$ cat config.mk
export PLATFORM = asap7
export DESIGN_NAME = bidir_dir_ctrl
export DESIGN_NICKNAME = d
export VERILOG_FILES = /design/src/rtl/bidir_dir_ctrl.sv
export SDC_FILE = /design/constraint.sdc
export NUM_CORES = 1
export LEC_CHECK = 0
export ABC_AREA = 1
export BUFFER_PORTS_ARGS = -buffer_cell BUFx4_ASAP7_75t_R
export CAP_MARGIN = 20
export CORE_MARGIN = 1
export CORE_UTILIZATION = 40
export CORNER = WC
export DETAILED_ROUTE_END_ITERATION = 7
export HOLD_SLACK_MARGIN = 10.0
export REMOVE_ABC_BUFFERS = 1
export SYNTH_ARGS = -nofsm -noshare
export SYNTH_HDL_FRONTEND = slang
export SYNTH_SLANG_ARGS = --single-unit
$ cat constraint.sdc
# times in ps, capacitances in fF
create_clock -name clk -period 1275 [get_ports clk]
set_input_delay 127.5 -clock clk [delete_from_list [all_inputs] [get_ports clk]]
set_output_delay 127.5 -clock clk [all_outputs]
set_load 5 [all_outputs]
$ cat src/rtl/bidir_dir_ctrl.sv
// bidir_dir_ctrl: round-robin owner arbiter and direction-enable sequencer
// for one half-duplex A<->B buffer pair, with dead turnaround cycles.
//
// Ports:
//   clk, rst           : rising-edge clock, synchronous active-high reset
//   req_a, req_b       : level requests from side A / side B
//   gnt_a, gnt_b       : registered ownership grants
//   en_a2b, en_b2a     : driver enables (same as gnt_a / gnt_b)
//   turn               : high during turnaround dead cycles
//   busy               : high whenever not idle
module bidir_dir_ctrl #(
  parameter int TURN_CYC = 2,
  parameter int MAX_HOLD = 16,
  parameter int CNT_W    = 8
) (
  input  logic clk,
  input  logic rst,
  input  logic req_a,
  input  logic req_b,
  output logic gnt_a,
  output logic gnt_b,
  output logic en_a2b,
  output logic en_b2a,
  output logic turn,
  output logic busy
);

  localparam logic [1:0] S_IDLE  = 2'd0;
  localparam logic [1:0] S_OWN_A = 2'd1;
  localparam logic [1:0] S_OWN_B = 2'd2;
  localparam logic [1:0] S_TURN  = 2'd3;

  localparam logic [CNT_W-1:0] HOLD_LAST =
    CNT_W'(MAX_HOLD - 1);
  localparam logic [CNT_W-1:0] TURN_LAST =
    CNT_W'(TURN_CYC - 1);
  localparam logic [CNT_W-1:0] CNT_ONE =
    CNT_W'(1);

  logic [1:0]       state;
  logic [1:0]       state_nxt;
  logic [CNT_W-1:0] hold_cnt;
  logic [CNT_W-1:0] t_cnt;
  logic             last_b;

  logic gnt_a_q;
  logic gnt_b_q;
  logic turn_q;
  logic busy_q;

  logic arb_a;
  logic arb_b;
  logic [1:0] arb_state;
  logic hold_sat;
  logic t_last;
  logic rel_a;
  logic rel_b;
  logic enter_a;
  logic enter_b;
  logic enter_t;

  // Tie goes to the side that was not served last.
  assign arb_a = req_a & (~req_b | last_b);
  assign arb_b = req_b & (~req_a | ~last_b);

  always_comb begin
    arb_state = S_IDLE;
    unique case (1'b1)
      arb_a:   arb_state = S_OWN_A;
      arb_b:   arb_state = S_OWN_B;
      default: arb_state = S_IDLE;
    endcase
  end

  assign hold_sat = (hold_cnt == HOLD_LAST);
  assign t_last   = (t_cnt == TURN_LAST);

  // Owner lets go on its own, or is forced out once
  // the hold budget is used while the peer waits.
  assign rel_a = ~req_a | (hold_sat & req_b);
  assign rel_b = ~req_b | (hold_sat & req_a);

  always_comb begin
    state_nxt = state;
    case (state)
      S_IDLE: begin
        state_nxt = arb_state;
      end
      S_OWN_A: begin
        if (rel_a) begin
          state_nxt = S_TURN;
        end
      end
      S_OWN_B: begin
        if (rel_b) begin
          state_nxt = S_TURN;
        end
      end
      S_TURN: begin
        if (t_last) begin
          state_nxt = arb_state;
        end
      end
      default: begin
        state_nxt = S_IDLE;
      end
    endcase
  end

  assign enter_a = (state_nxt == S_OWN_A) &
                   (state != S_OWN_A);
  assign enter_b = (state_nxt == S_OWN_B) &
                   (state != S_OWN_B);
  assign enter_t = (state_nxt == S_TURN) &
                   (state != S_TURN);

  always_ff @(posedge clk) begin
    if (rst) begin
      state <= S_IDLE;
    end else begin
      state <= state_nxt;
    end
  end

  always_ff @(posedge clk) begin
    if (rst) begin
      last_b <= 1'b1;
    end else if (enter_a) begin
      last_b <= 1'b0;
    end else if (enter_b) begin
      last_b <= 1'b1;
    end
  end

  always_ff @(posedge clk) begin
    if (rst) begin
      hold_cnt <= '0;
    end else if (enter_a | enter_b) begin
      hold_cnt <= '0;
    end else if (!hold_sat) begin
      hold_cnt <= hold_cnt + CNT_ONE;
    end
  end

  always_ff @(posedge clk) begin
    if (rst) begin
      t_cnt <= '0;
    end else if (enter_t) begin
      t_cnt <= '0;
    end else if (state == S_TURN) begin
      t_cnt <= t_cnt + CNT_ONE;
    end
  end

  // Outputs are flops loaded from the next state so they
  // change cleanly on the clock edge with the state.
  always_ff @(posedge clk) begin
    if (rst) begin
      gnt_a_q <= 1'b0;
      gnt_b_q <= 1'b0;
      turn_q  <= 1'b0;
      busy_q  <= 1'b0;
    end else begin
      gnt_a_q <= (state_nxt == S_OWN_A);
      gnt_b_q <= (state_nxt == S_OWN_B);
      turn_q  <= (state_nxt == S_TURN);
      busy_q  <= (state_nxt != S_IDLE);
    end
  end

  assign gnt_a  = gnt_a_q;
  assign gnt_b  = gnt_b_q;
  assign en_a2b = gnt_a_q;
  assign en_b2a = gnt_b_q;
  assign turn   = turn_q;
  assign busy   = busy_q;

endmodule
# --- Yosys cells after proc, flatten, opt, wreduce, memory -nomap -nowiden ---
# Cells that the tools add are included.
word_totals:
  regBits: 23
  in_bits: 4
  out_inout_bits: 6
  elab_cells: 48
op_classes:
  add_sub_neg: 2
  eq_ne: 11
  muxes: 7
  bitwise_logic: 15
  n_reduce_logical: 5
op_table:
  columns: ["cell", "n"]
  rows:
  - ["adder 8 x 1 -> 8 bit, second input constant", 2]
  - ["equality test 2 bit, second input constant", 4]
  - ["equality test 8 x 1 -> 1 bit, second input constant", 1]
  - ["equality test 8 x 4 -> 1 bit, second input constant", 1]
  - ["case mux 2 bit (4 select lines)", 1]
  - ["AND 1 bit", 7]
  - ["2-to-1 mux 2 bit", 3]
  - ["OR 1 bit", 5]
  - ["equality test 2 x 1 -> 1 bit, second input constant", 2]
  - ["!= test 2 bit, second input constant", 2]
  - ["case mux 2 bit (2 select lines)", 1]
  - ["nonzero test 2 bit", 2]
  - ["OR reduction 2 bit", 2]
  - ["inverter 1 bit", 3]
  - ["zero test 2 bit", 1]
  - ["2-to-1 mux 1 bit", 2]
  - ["!= test 2 x 1 -> 1 bit, second input constant", 1]

# --- Logic depth before layout (Yosys ltp) ---
# Gate-level depths: netlist of the first run.
logic_depth:
  depth_word: 10
  depth_mapped: 9
  mapped_depth_nobuf: 9

# --- Worst setup path before layout of the first run ---
# No wires, ideal clock.
synth_timing:
  path_type: "register to register"
  startpoint: "reg state[0]"
  endpoint: "reg last_b"
  setup_time_ps: 29.8
  arrival_time_ps: 390.9
  setup_slack_ps: 854.2
  path_stages_with_launch: 9
  n_path_buf: 0
  period_less_slack_ps: 420.8
  cell_sequence: "DFFHQNx1 INVx4 NAND2x1 NAND2x1 NAND2x1 NAND2x1 AOI21x1 NOR2x2 OAI21x1"
synth_between:
  elab_chain_cells: 5
synth_lines:
  columns: ["item", "line", "source"]
  rows:
  - ["start, declared", "40", "logic [1:0] state;"]
  - ["start signal, assigned", "121", "state <= state_nxt;"]
  - ["equality test 2 bit (tied with other cells)", "85", "case (state)"]
  - ["case mux 2 bit (4 select lines)", "85", null]
  - ["equality test 2 x 1 -> 1 bit or equality test 2 bit (tied branches)", "110, 112", null]
  - ["AND 1 bit, on equally long branches", "110, 112", null]
  - ["2-to-1 mux 1 bit or nonzero test 2 bit (tied branches)", null, null]
  - ["end signal, assigned", "127", "last_b <= 1'b1;"]
  - ["end signal, assigned", "129", "last_b <= 1'b0;"]
  - ["end signal, assigned", "131", "last_b <= 1'b1;"]
  - ["end, declared", "44", "logic last_b;"]
# Parallel ways exist; a longest one is shown, timed or not.
# A chain may end at the register's enable or synchronous reset.

# --- Worst setup path in the final report of the first run ---
layout_timing:
  startpoint: "reg state[0]"
  endpoint: "reg hold_cnt[3]"
layout_between:
  elab_chain_cells: 6
layout_lines:
  columns: ["item", "line", "source"]
  rows:
  - ["equality test 2 bit (tied with other cells)", "85", null]
  - ["case mux 2 bit (4 select lines)", "85", null]
  - ["equality test 2 x 1 -> 1 bit or equality test 2 bit (tied branches)", "110, 112", null]
  - ["AND 1 bit, on equally long branches", "110, 112", null]
  - ["OR 1 bit (*)", "138", "end else if (enter_a | enter_b) begin"]
  - ["OR reduction 2 bit (no source line) (*)", null, null]
  - ["end signal, assigned", "141", "hold_cnt <= hold_cnt + CNT_ONE;"]
  - ["end, declared", "42", "logic [CNT_W-1:0] hold_cnt;"]
# Mark *: on every way between the ends. The rest lies on a longest branch, timed or not.

==> results of run 1 <==
## final timing paths
check                           startpoint     endpoint  cells after the start
worst min-delay path                   rst     state[0]                      2
worst max-delay path              state[0]  hold_cnt[3]                      8
worst min register to register      last_b       last_b                      1
worst max register to register    state[0]  hold_cnt[3]                      8
## logic make-up (layout without fill, tap and decap cells)
group,Yosys count,count (layout),share of synthesized area
XOR/XNOR,9,9,0.0726
flip-flops,23,23,0.337
buffers and inverters,29,40,0.0704
AND/OR/NAND/NOR,71,71,0.382
AO/OA/AOI/OAI,25,25,0.137
## area by class of cell
| cell class | instances | area, sq um | area share |
|---|---|---|---|
| tap | 50 | 1.46 | 0.0651 |
| sequential | 23 | 6.71 | 0.299 |
| clock buffer | 4 | 0.292 | 0.0130 |
| timing repair buffer | 9 | 0.919 | 0.0410 |
| inverter | 27 | 1.25 | 0.0560 |
| multi-input combinational | 105 | 11.8 | 0.525 |
## power by group
part | total, uW | switching (uW) | internal, uW
sequential | 20.8 | 1.38 | 19.4
combinational | 15.5 | 9.88 | 5.39
clock | 7.46 | 4.96 | 2.49
## Yosys cell counts
library cell and instances:
NAND2x2 3, NOR2x1 21, NAND2x1 20, INVx4 1
INVx3 1, INVx1 25, AO21x1 5, XNOR2x2 2
NAND3x1 5, OA21x2 3, BUFx2 2, XOR2x2 7
OAI21x1 10, NOR3x1 10, AND3x1 3, OR3x1 2
DFFHQNx1 23, AOI21x1 7, AND2x2 5, NOR2x2 2
## flip-flops by register name, summed over array words and instances (netlist names)
signal	flops
en_a2b	1
last_b	1
hold_cnt	8
t_cnt	8
state	2
en_b2a	1
busy	1
turn	1
## routing by layer
metal  GRT usage  wire [um]
M4        0.0150         19
M6             0          0
M7             0          0
M2         0.105        120
M5        0.0179          5
M3        0.0839        115
## metrics by stage
stage,hold WS [ps],setup slack (ps),std cells
floorplan,83.3,854,155
global placement,86.2,803,214
detailed placement,87.8,794,214
CTS,71.2,811,218
global route,67.4,788,218
finish,73.1,815,218
## critical path, stage by stage (launching register included)
cell and delay [ps]:
DFFHQNx1 123, INVx4 27, NAND2x1 48, NAND2x1 34
NAND2x1 25, NAND2x1 18, AOI21x1 57, NOR2x2 75
NOR3x1 28
## cells in the final DEF (no fill, tap or decap), types with 4 or more instances in the layout
cell      instances
BUFx4             9
NOR2x1           21
NAND3x1           5
BUFx2             4
DFFHQNx1         23
AOI21x1           7
AO21x1            5
NAND2x1          20
INVx1            25
NOR3x1           10
XOR2x2            7
AND2x2            5
OAI21x1          10
==> metrics.md, run 1 <==
| Metric | Value |
|---|---|
| Area contributors post-synth | `DFFHQNx1 (34%), NOR2x1 (9.2%), NAND2x1 (8.8%)` |
| Post-DP HPWL | `211 um` |
| DR vias/cell | `5.27` |
| Top cell type's share of synthesized area | `0.337` |
| Reg2Reg Setup Slack | `815 ps` |
| Rows | `25` |
| Leak | `0.251 uW` |
| N_diodes | `0` |
| Filler instances | `261` |
| Final TNS setup | `0 ps` |
| Hold Fails Final Rpt | `0` |
| Area leader, netlist | `DFFHQNx1` |
| Bufs on Longest Clock Path | `2` |
| Kind of critical path | `flip-flop to flip-flop` |
| Clock Latency Late Sink | `73 ps` |
| Worst Path Required | `1325 ps` |
| Clock Tree Root | `BUFx2` |
| Maximum VDD drop | `0.000358 V` |
| Vias in the first global route | `1,125` |
| Tmin final | `460 ps` |
| Finish-stage setup viols | `0` |
| Total core area | `47.4 sq um` |
| DIE WIDTH | `9.05 um` |
| CTS buffer count | `3` |
| Reg clk slew, reported paths | `59 ps` |
| Post-synthesis sequential area ratio | `0.337` |
| Hold_buf cts | `0` |
| Die Y | `9.05 um` |
| Clk_skew | `6.75 ps` |
| Mean Syn Cell Area | `0.127 sq um` |
| Pre-Repair DR Iteration Count | `2` |
| Gpl congestion | `0.482` |
| Power Density | `1950 nW/um^2` |
| CTS tree | `done` |
| # port buffers | `9` |
| Setup crit start kind | `flip-flop` |
| Die area | `81.9 sq um` |
| Via count | `1,148` |
| Worst-path maximum fanout | `9` |
| Mapped Cells | `157` |
| Sink Count | `23` |
| Measured slew at the worst slew-check pin | `150 ps` |
| GRT overflow | `0` |
| Starting Density | `0.419` |
| Util after Layout | `0.473` |
| Synth warn | `1` |
| Synth Register Bits | `23` |
| Layout cell share with drive strength beyond 1 | `0.220` |
| Pins Over Slew Limit | `0` |
| CP endpoint kind | `flip-flop` |
| DRT antenna net count | `0` |
| Peak Freq | `2.17 GHz` |
| Layout area overhead | `12.7%` |
| RSZ-0062 raised after global routing | `false` |
| Setup repair bufs after CTS | `0` |
| 1st-iter DRT viols | `4` |
| Post_cts resized | `0` |
| Drt drc | `0` |
| Max-slew headroom | `0.532` |
| Max cap viols | `0` |
| Nets | `173` |
| HP Class | `primary input to flip-flop` |
| Cell variety after synth | `20` |
| Arrival @ worst endpoint | `511 ps` |
| Wirelength, routed | `262 um` |
| DR WL/cell | `1.20 um` |
| Gr usage total | `0.0452` |
| Largest net degree at the start of global routing | `13` |
| Final instance area | `22.4 sq um` |
| Number of I/O pins | `10` |
| Placed inst area | `22.1 sq um` |
| Post-Syn Area | `19.9 sq um` |
| Status | `complete, no violations` |
| First-pass GRT wire length | `462 um` |
| Fin crit share | `0.361` |
| Post-route total power | `43.7 uW` |
| H-tree depth | `1` |
Power figures use the tool's default switching activity.
==> run 2, diff against run 1 <==
==> constraint.sdc (replaced) <==
# times in ps, capacitances in fF
create_clock -name clk -period 450 [get_ports clk]
set_input_delay 45 -clock clk [delete_from_list [all_inputs] [get_ports clk]]
set_output_delay 45 -clock clk [all_outputs]
set_load 5 [all_outputs]
==> metrics.md, run 2 (synthesis results as in run 1) <==
| Metric | Value |
|---|---|
| Final TNS setup | `0 ps (unchanged)` |
| Drt drc | `0 (unchanged)` |
| Max cap viols | `0 (unchanged)` |
| Clock Tree Root | `BUFx2` |
| Hold path cells | `4 (+2)` |
| Max-slew headroom | `0.682 (+0.150)` |
| Nets | `184 (+6.4%)` |
| Worst-path maximum fanout | `8 (-1)` |
| DR vias/cell | `5.25 (-0.33%)` |
| Total core area | `47.4 sq um (unchanged)` |
| Gr usage total | `0.0460 (+0.000818)` |
| Pins Over Slew Limit | `0 (unchanged)` |
| Gpl congestion | `0.496 (+2.8%)` |
| DIE WIDTH | `9.05 um (unchanged)` |
| CTS tree | `done` |
| Crit path cell chain | `NOR2x1 -> NAND2x2 -> OAI21x1 -> NAND2x1 -> NAND2x1 -> NAND2x1 -> OAI21x1 -> BUFx3 -> NOR2x1` |
| Status | `complete, no violations` |
| DR WL/cell | `1.19 um (-0.81%)` |
| Hold Fails Final Rpt | `0 (unchanged)` |
| Arrival @ worst endpoint | `476 ps (-34 ps)` |
| Hold wc startpoint | `rst` |
| Crit path buf inv count | `1 (unchanged)` |
| Power Density | `5450 nW/um^2 (+180%)` |
| Fin crit share | `0.947 (+0.586)` |
| Regs by FF count | `hold_cnt x8, t_cnt x8, state x2` |
| Finish-stage setup viols | `0 (unchanged)` |
| First-pass GRT wire length | `465 um (+0.65%)` |
| Post-DP HPWL | `221 um (+5.1%)` |
| H-tree depth | `1 (unchanged)` |
| CTS buffer count | `3 (unchanged)` |
| Sink Count | `23 (unchanged)` |
| CP endpoint kind | `flip-flop` |
| Most common cell after layout, fill and taps aside | `INVx1` |
| Worst hold endpoint | `state[0]` |
| Pre-Repair DR Iteration Count | `2 (unchanged)` |
| Number of I/O pins | `10 (unchanged)` |
| Maximum VDD drop | `0.00115 V (+220%)` |
| GRT overflow | `0 (unchanged)` |
| Layout area overhead | `16.8%` |
| Measured slew at the worst slew-check pin | `102 ps (-48.1 ps)` |
| FF-to-FF End | `t_cnt[7]` |
| Die area | `81.9 sq um (unchanged)` |
| Final cell count without fillers | `229 (+5.0%)` |
| Largest net degree at the start of global routing | `13 (unchanged)` |
| DRT M2 WL | `127 um (+5.8%)` |
| Cell family contributing the most delay on the critical path | `simple AND/OR/NAND/NOR gates` |
| Die Y | `9.05 um (unchanged)` |
| Bufs on Longest Clock Path | `2 (unchanged)` |
| N_diodes | `0 (unchanged)` |
| Vias in the first global route | `1,151 (+2.3%)` |
| Commonest cells after routing, fill and taps aside | `INVx1 (25), DFFHQNx1 (23), NOR2x1 (21)` |
| Wire length on M3 | `121 um (+5.2%)` |
| M4 Wirelength | `19 um (unchanged)` |
| Setup repair bufs after CTS | `0 (unchanged)` |
| Filler instances | `242 (-7.3%)` |
| Leak | `0.265 uW (+5.7%)` |
| RSZ-0062 raised after global routing | `false` |
| HP Class | `primary input to flip-flop` |
| Kind of critical path | `flip-flop to flip-flop` |
| Worst Path Required | `500 ps (-825 ps)` |
| Util after Layout | `0.490 (+0.0172)` |
| DP Cell Count | `223 (+4.2%)` |
| Slowest cell on the critical path | `DFFHQNx1` |
| Reg2Reg Setup Slack | `24 ps (-791 ps)` |
| Wirelength, routed | `273 um (+4.2%)` |
| Reg2Reg Launch Point | `hold_cnt[0]` |
| Clk_skew | `7.98 ps (+1.23 ps)` |
| Setup crit start kind | `flip-flop` |
| Clock Latency Late Sink | `73 ps (about the same)` |
| Starting Density | `0.419 (unchanged)` |
| Reg clk slew, reported paths | `61 ps (+3 ps)` |
| Peak Freq | `2.35 GHz (+8.0%)` |
| Via count | `1,202 (+4.7%)` |
| CP most frequent cell | `NAND2x1` |
| Worst reg-to-reg path cell count | `9 (+1)` |
| Post_cts resized | `0 (unchanged)` |
| Layout cell share with drive strength beyond 1 | `0.268 (+0.0479)` |
| Critical path's largest stage delay | `105 ps (-18 ps)` |
| DRT antenna net count | `0 (unchanged)` |
| Rows | `25 (unchanged)` |
| Tmin final | `426 ps (-34.3 ps)` |
| 1st-iter DRT viols | `2 (-2)` |
| # port buffers | `9 (unchanged)` |
## run 2: cell types whose count changed in the layout (fill, tap and decap cells not counted)
cell,delta
BUFx2,+10
BUFx3,+1
## run 2: stage by stage
step	instance area (sq um)	setup slack (ps)	total power, uW	hold WS (ps)
floorplan	19.7	29.2	96.7	41.1
global route	23.2	5.07	131	32.1
global placement	22.8	45.0	107	78.7
finish	23.2	23.9	126	36.0
CTS	23.1	21.5	128	10.9
detailed placement	22.8	33.2	107	78.6
## run 2: layout make-up
cell class	count	area [sq um]	share of cell area
Multi-Input combinational cell	105	11.8	0.507
Sequential cell	23	6.71	0.289
Timing Repair Buffer	20	1.74	0.0747
Tap cell	50	1.46	0.0628
Inverter	27	1.25	0.0540
Clock buffer	4	0.292	0.0126
## run 2: worst max path at each step
stage / slack, ps / start / to / cells past startpoint
floorplan: 29 / state[0] / last_b / 8
global placement: 45 / state[0] / t_cnt[5] / 9
detailed placement: 33 / hold_cnt[0] / t_cnt[1] / 9
CTS: 21 / hold_cnt[0] / t_cnt[7] / 9
global route: 5 / hold_cnt[0] / t_cnt[5] / 9
finish: 24 / hold_cnt[0] / t_cnt[7] / 9
## run 2: where the power goes
part           switching [uW]  leakage [uW]  internal (uW)
Clock                    14.1       0.00377           7.07
Sequential               2.96        0.0612           54.9
Combinational            29.9         0.200           17.3
Total                    47.0         0.265           79.3
## run 2: per-layer routing
layer | track usage | up-vias | share of wire
M7 | 0 | - | 0
M6 | 0 | 0 | 0
M5 | 0.0179 | 0 | 0.018
M4 | 0.0160 | 5 | 0.070
M3 | 0.0879 | 27 | 0.44
M2 | 0.103 | 640 | 0.47
M1 | - | 530 | -
## run 2: repair_timing
item / CTS / global route
hold endpoints to repair: 2 / 1
setup endpoints to repair: 0 / 0
hold buffers: 1 / 1
## run 2: worst register-to-register path: stages, from the launching register on
cell	delay [ps]
DFFHQNx1	105
NOR2x1	48
NAND2x2	45
OAI21x1	22
NAND2x1	37
NAND2x1	36
NAND2x1	26
OAI21x1	16
BUFx3	47
NOR2x1	22
==> run 3, diff against run 2 <==
==> constraint.sdc (replaced) <==
# times in ps, capacitances in fF
create_clock -name clk -period 395 [get_ports clk]
set_input_delay 39.5 -clock clk [delete_from_list [all_inputs] [get_ports clk]]
set_output_delay 39.5 -clock clk [all_outputs]
set_load 5 [all_outputs]
==> metrics.md, run 3 (synthesis results as in run 1) <==
| Metric | Value |
|---|---|
| Fin crit share | `0.974 (+0.0267)` |
| DRT M2 WL | `141 um (+11%)` |
| Wire length on M3 | `153 um (+26%)` |
| Top Layer Used | `M5` |
| Peak Freq | `2.60 GHz (+11%)` |
| First-pass GRT wire length | `534 um (+15%)` |
| Die Y | `9.05 um (unchanged)` |
| Gr usage total | `0.0523 (+0.00629)` |
| Number of I/O pins | `10 (unchanged)` |
| Vias in the first global route | `1,250 (+8.6%)` |
| Most common cell after layout, fill and taps aside | `BUFx2` |
| Hold Fails Final Rpt | `0 (unchanged)` |
| Die area | `81.9 sq um (unchanged)` |
| CP endpoint kind | `flip-flop` |
| Total core area | `47.4 sq um (unchanged)` |
| Regs by FF count | `hold_cnt x8, t_cnt x8, state x2` |
| Worst slack at placement | `4.95 ps (-28.2 ps)` |
| Post-route total power | `154 uW (+22%)` |
| RSZ-0062 raised after global routing | `true` |
| Pre-Repair DR Iteration Count | `2 (unchanged)` |
| Worst-path maximum fanout | `8 (unchanged)` |
| Crit path cell chain | `NOR2x1 -> NAND2x2 -> INVx3 -> NAND2x2 -> OAI21x1 -> AOI21x1 -> OAI21x1 -> BUFx6f -> NOR2x1` |
| Arrival @ worst endpoint | `438 ps (-39 ps)` |
| DRT antenna net count | `0 (unchanged)` |
| Layout area overhead | `27.8%` |
| Rows | `25 (unchanged)` |
| GRT overflow | `0 (unchanged)` |
| N_diodes | `0 (unchanged)` |
| Crit path buf inv count | `2 (+1)` |
| CTS buffer count | `3 (unchanged)` |
| Power Density | `6060 nW/um^2 (+11%)` |
| Finish-stage setup viols | `0 (unchanged)` |
| M4 Wirelength | `16 um (-16%)` |
| Largest net degree at the start of global routing | `13 (unchanged)` |
| Slowest cell on the critical path | `DFFHQNx1` |
| Bufs on Longest Clock Path | `2 (unchanged)` |
| 1st-iter DRT viols | `20 (+18)` |
| Kind of critical path | `flip-flop to flip-flop` |
| Layout cell share with drive strength beyond 1 | `0.382 (+0.114)` |
| Measured slew at the worst slew-check pin | `121 ps (+19.3 ps)` |
| Commonest cells after routing, fill and taps aside | `BUFx2 (36), INVx1 (23), DFFHQNx1 (23)` |
| Setup crit start kind | `flip-flop` |
| DIE WIDTH | `9.05 um (unchanged)` |
| Tmin final | `385 ps (-41.5 ps)` |
| Via count | `1,338 (+11%)` |
| Sink Count | `23 (unchanged)` |
| HP Class | `primary input to flip-flop` |
| Clk_skew | `6.21 ps (-1.77 ps)` |
| Critical path's largest stage delay | `97 ps (-9 ps)` |
| Gpl congestion | `0.506 (+2.0%)` |
| Status | `complete, no violations` |
| # port buffers | `9 (unchanged)` |
| Maximum VDD drop | `0.00148 V (+29%)` |
| CTS tree | `done` |
| Max cap viols | `0 (unchanged)` |
| Post-DP HPWL | `238 um (+7.7%)` |
| Final WS setup | `10.4 ps (-13.5 ps)` |
| Max-slew headroom | `0.622 (-0.0604)` |
| Reg clk slew, reported paths | `64 ps (+2 ps)` |
| Cell family contributing the most delay on the critical path | `simple AND/OR/NAND/NOR gates` |
| Pins Over Slew Limit | `0 (unchanged)` |
| DR vias/cell | `5.27 (+0.36%)` |
| Starting Density | `0.419 (unchanged)` |
| Clock Latency Late Sink | `73 ps (about the same)` |
| DR WL/cell | `1.25 um (+4.7%)` |
| Clock Tree Root | `BUFx2` |
| H-tree depth | `1 (unchanged)` |
| Drt drc | `0 (unchanged)` |
| Nets | `209 (+14%)` |
| Worst Path Required | `448 ps (-52 ps)` |
| Wirelength, routed | `317 um (+16%)` |
| Leak | `0.308 uW (+16%)` |
## run 3: cell types whose count changed in the layout (fill, tap and decap cells not counted), sizes merged
cell | previous run | this run
BUF | 24 | 48
NAND2 | 23 | 24
## run 3: metrics by stage
step / utilization / cells / setup TNS (ps) / area [sq um] / hold slack (ps)
floorplan: - / 155 / -356 / 19.7 / 35.6
global placement: 0.499 / 235 / 0 / 23.6 / 72.5
detailed placement: 0.499 / 235 / 0 / 23.6 / 73.1
CTS: 0.515 / 244 / 0 / 24.4 / 30.3
global route: 0.536 / 254 / -2.29 / 25.4 / 31.1
finish: 0.536 / 254 / 0 / 25.4 / 32.4
## run 3: path summary, 6_finish.rpt
kind	start	cells past startpoint	to	slack, ps
max	hold_cnt[0]	9	t_cnt[0]	10
min	req_a	4	en_a2b	32
max reg2reg	hold_cnt[0]	9	t_cnt[0]	10
min reg2reg	last_b	2	last_b	111
## run 3: area by class of cell
cell class	instances	area, sq um
repair buffers	44	3.57
clock buffers	4	0.292
multi-input cells	106	12.1
flip-flops and latches	23	6.71
inverters	27	1.28
fillers	255	22.0
well taps	50	1.46
## run 3: repair_timing
action	in CTS	in global routing
endpoints found under the hold margin	3	0
gates cloned	0	1
hold buffers	2	0
resized for setup	1	6
setup buffers	3	9
pin swaps	2	3
setup endpoints to repair	11	19
## run 3: routing by layer
layer  track usage  vias to the layer above
M1               -                      581
M3          0.0987                       25
M6               0                        0
M7               0                        -
M5          0.0162                        0
M4          0.0160                        5
M2           0.124                      727
## run 3: where the power goes
group / internal [uW] / switching, uW
registers: 62.5 / 2.96
clock network: 8.06 / 17.1
logic: 25.7 / 37.4
total: 96.3 / 57.5
## run 3: tightest hold or removal path: cells and delay by family
kind / cells / cell delay [ps]
simple gates: 2 / 43
buf+inv: 1 / 38
compound gates: 1 / 16
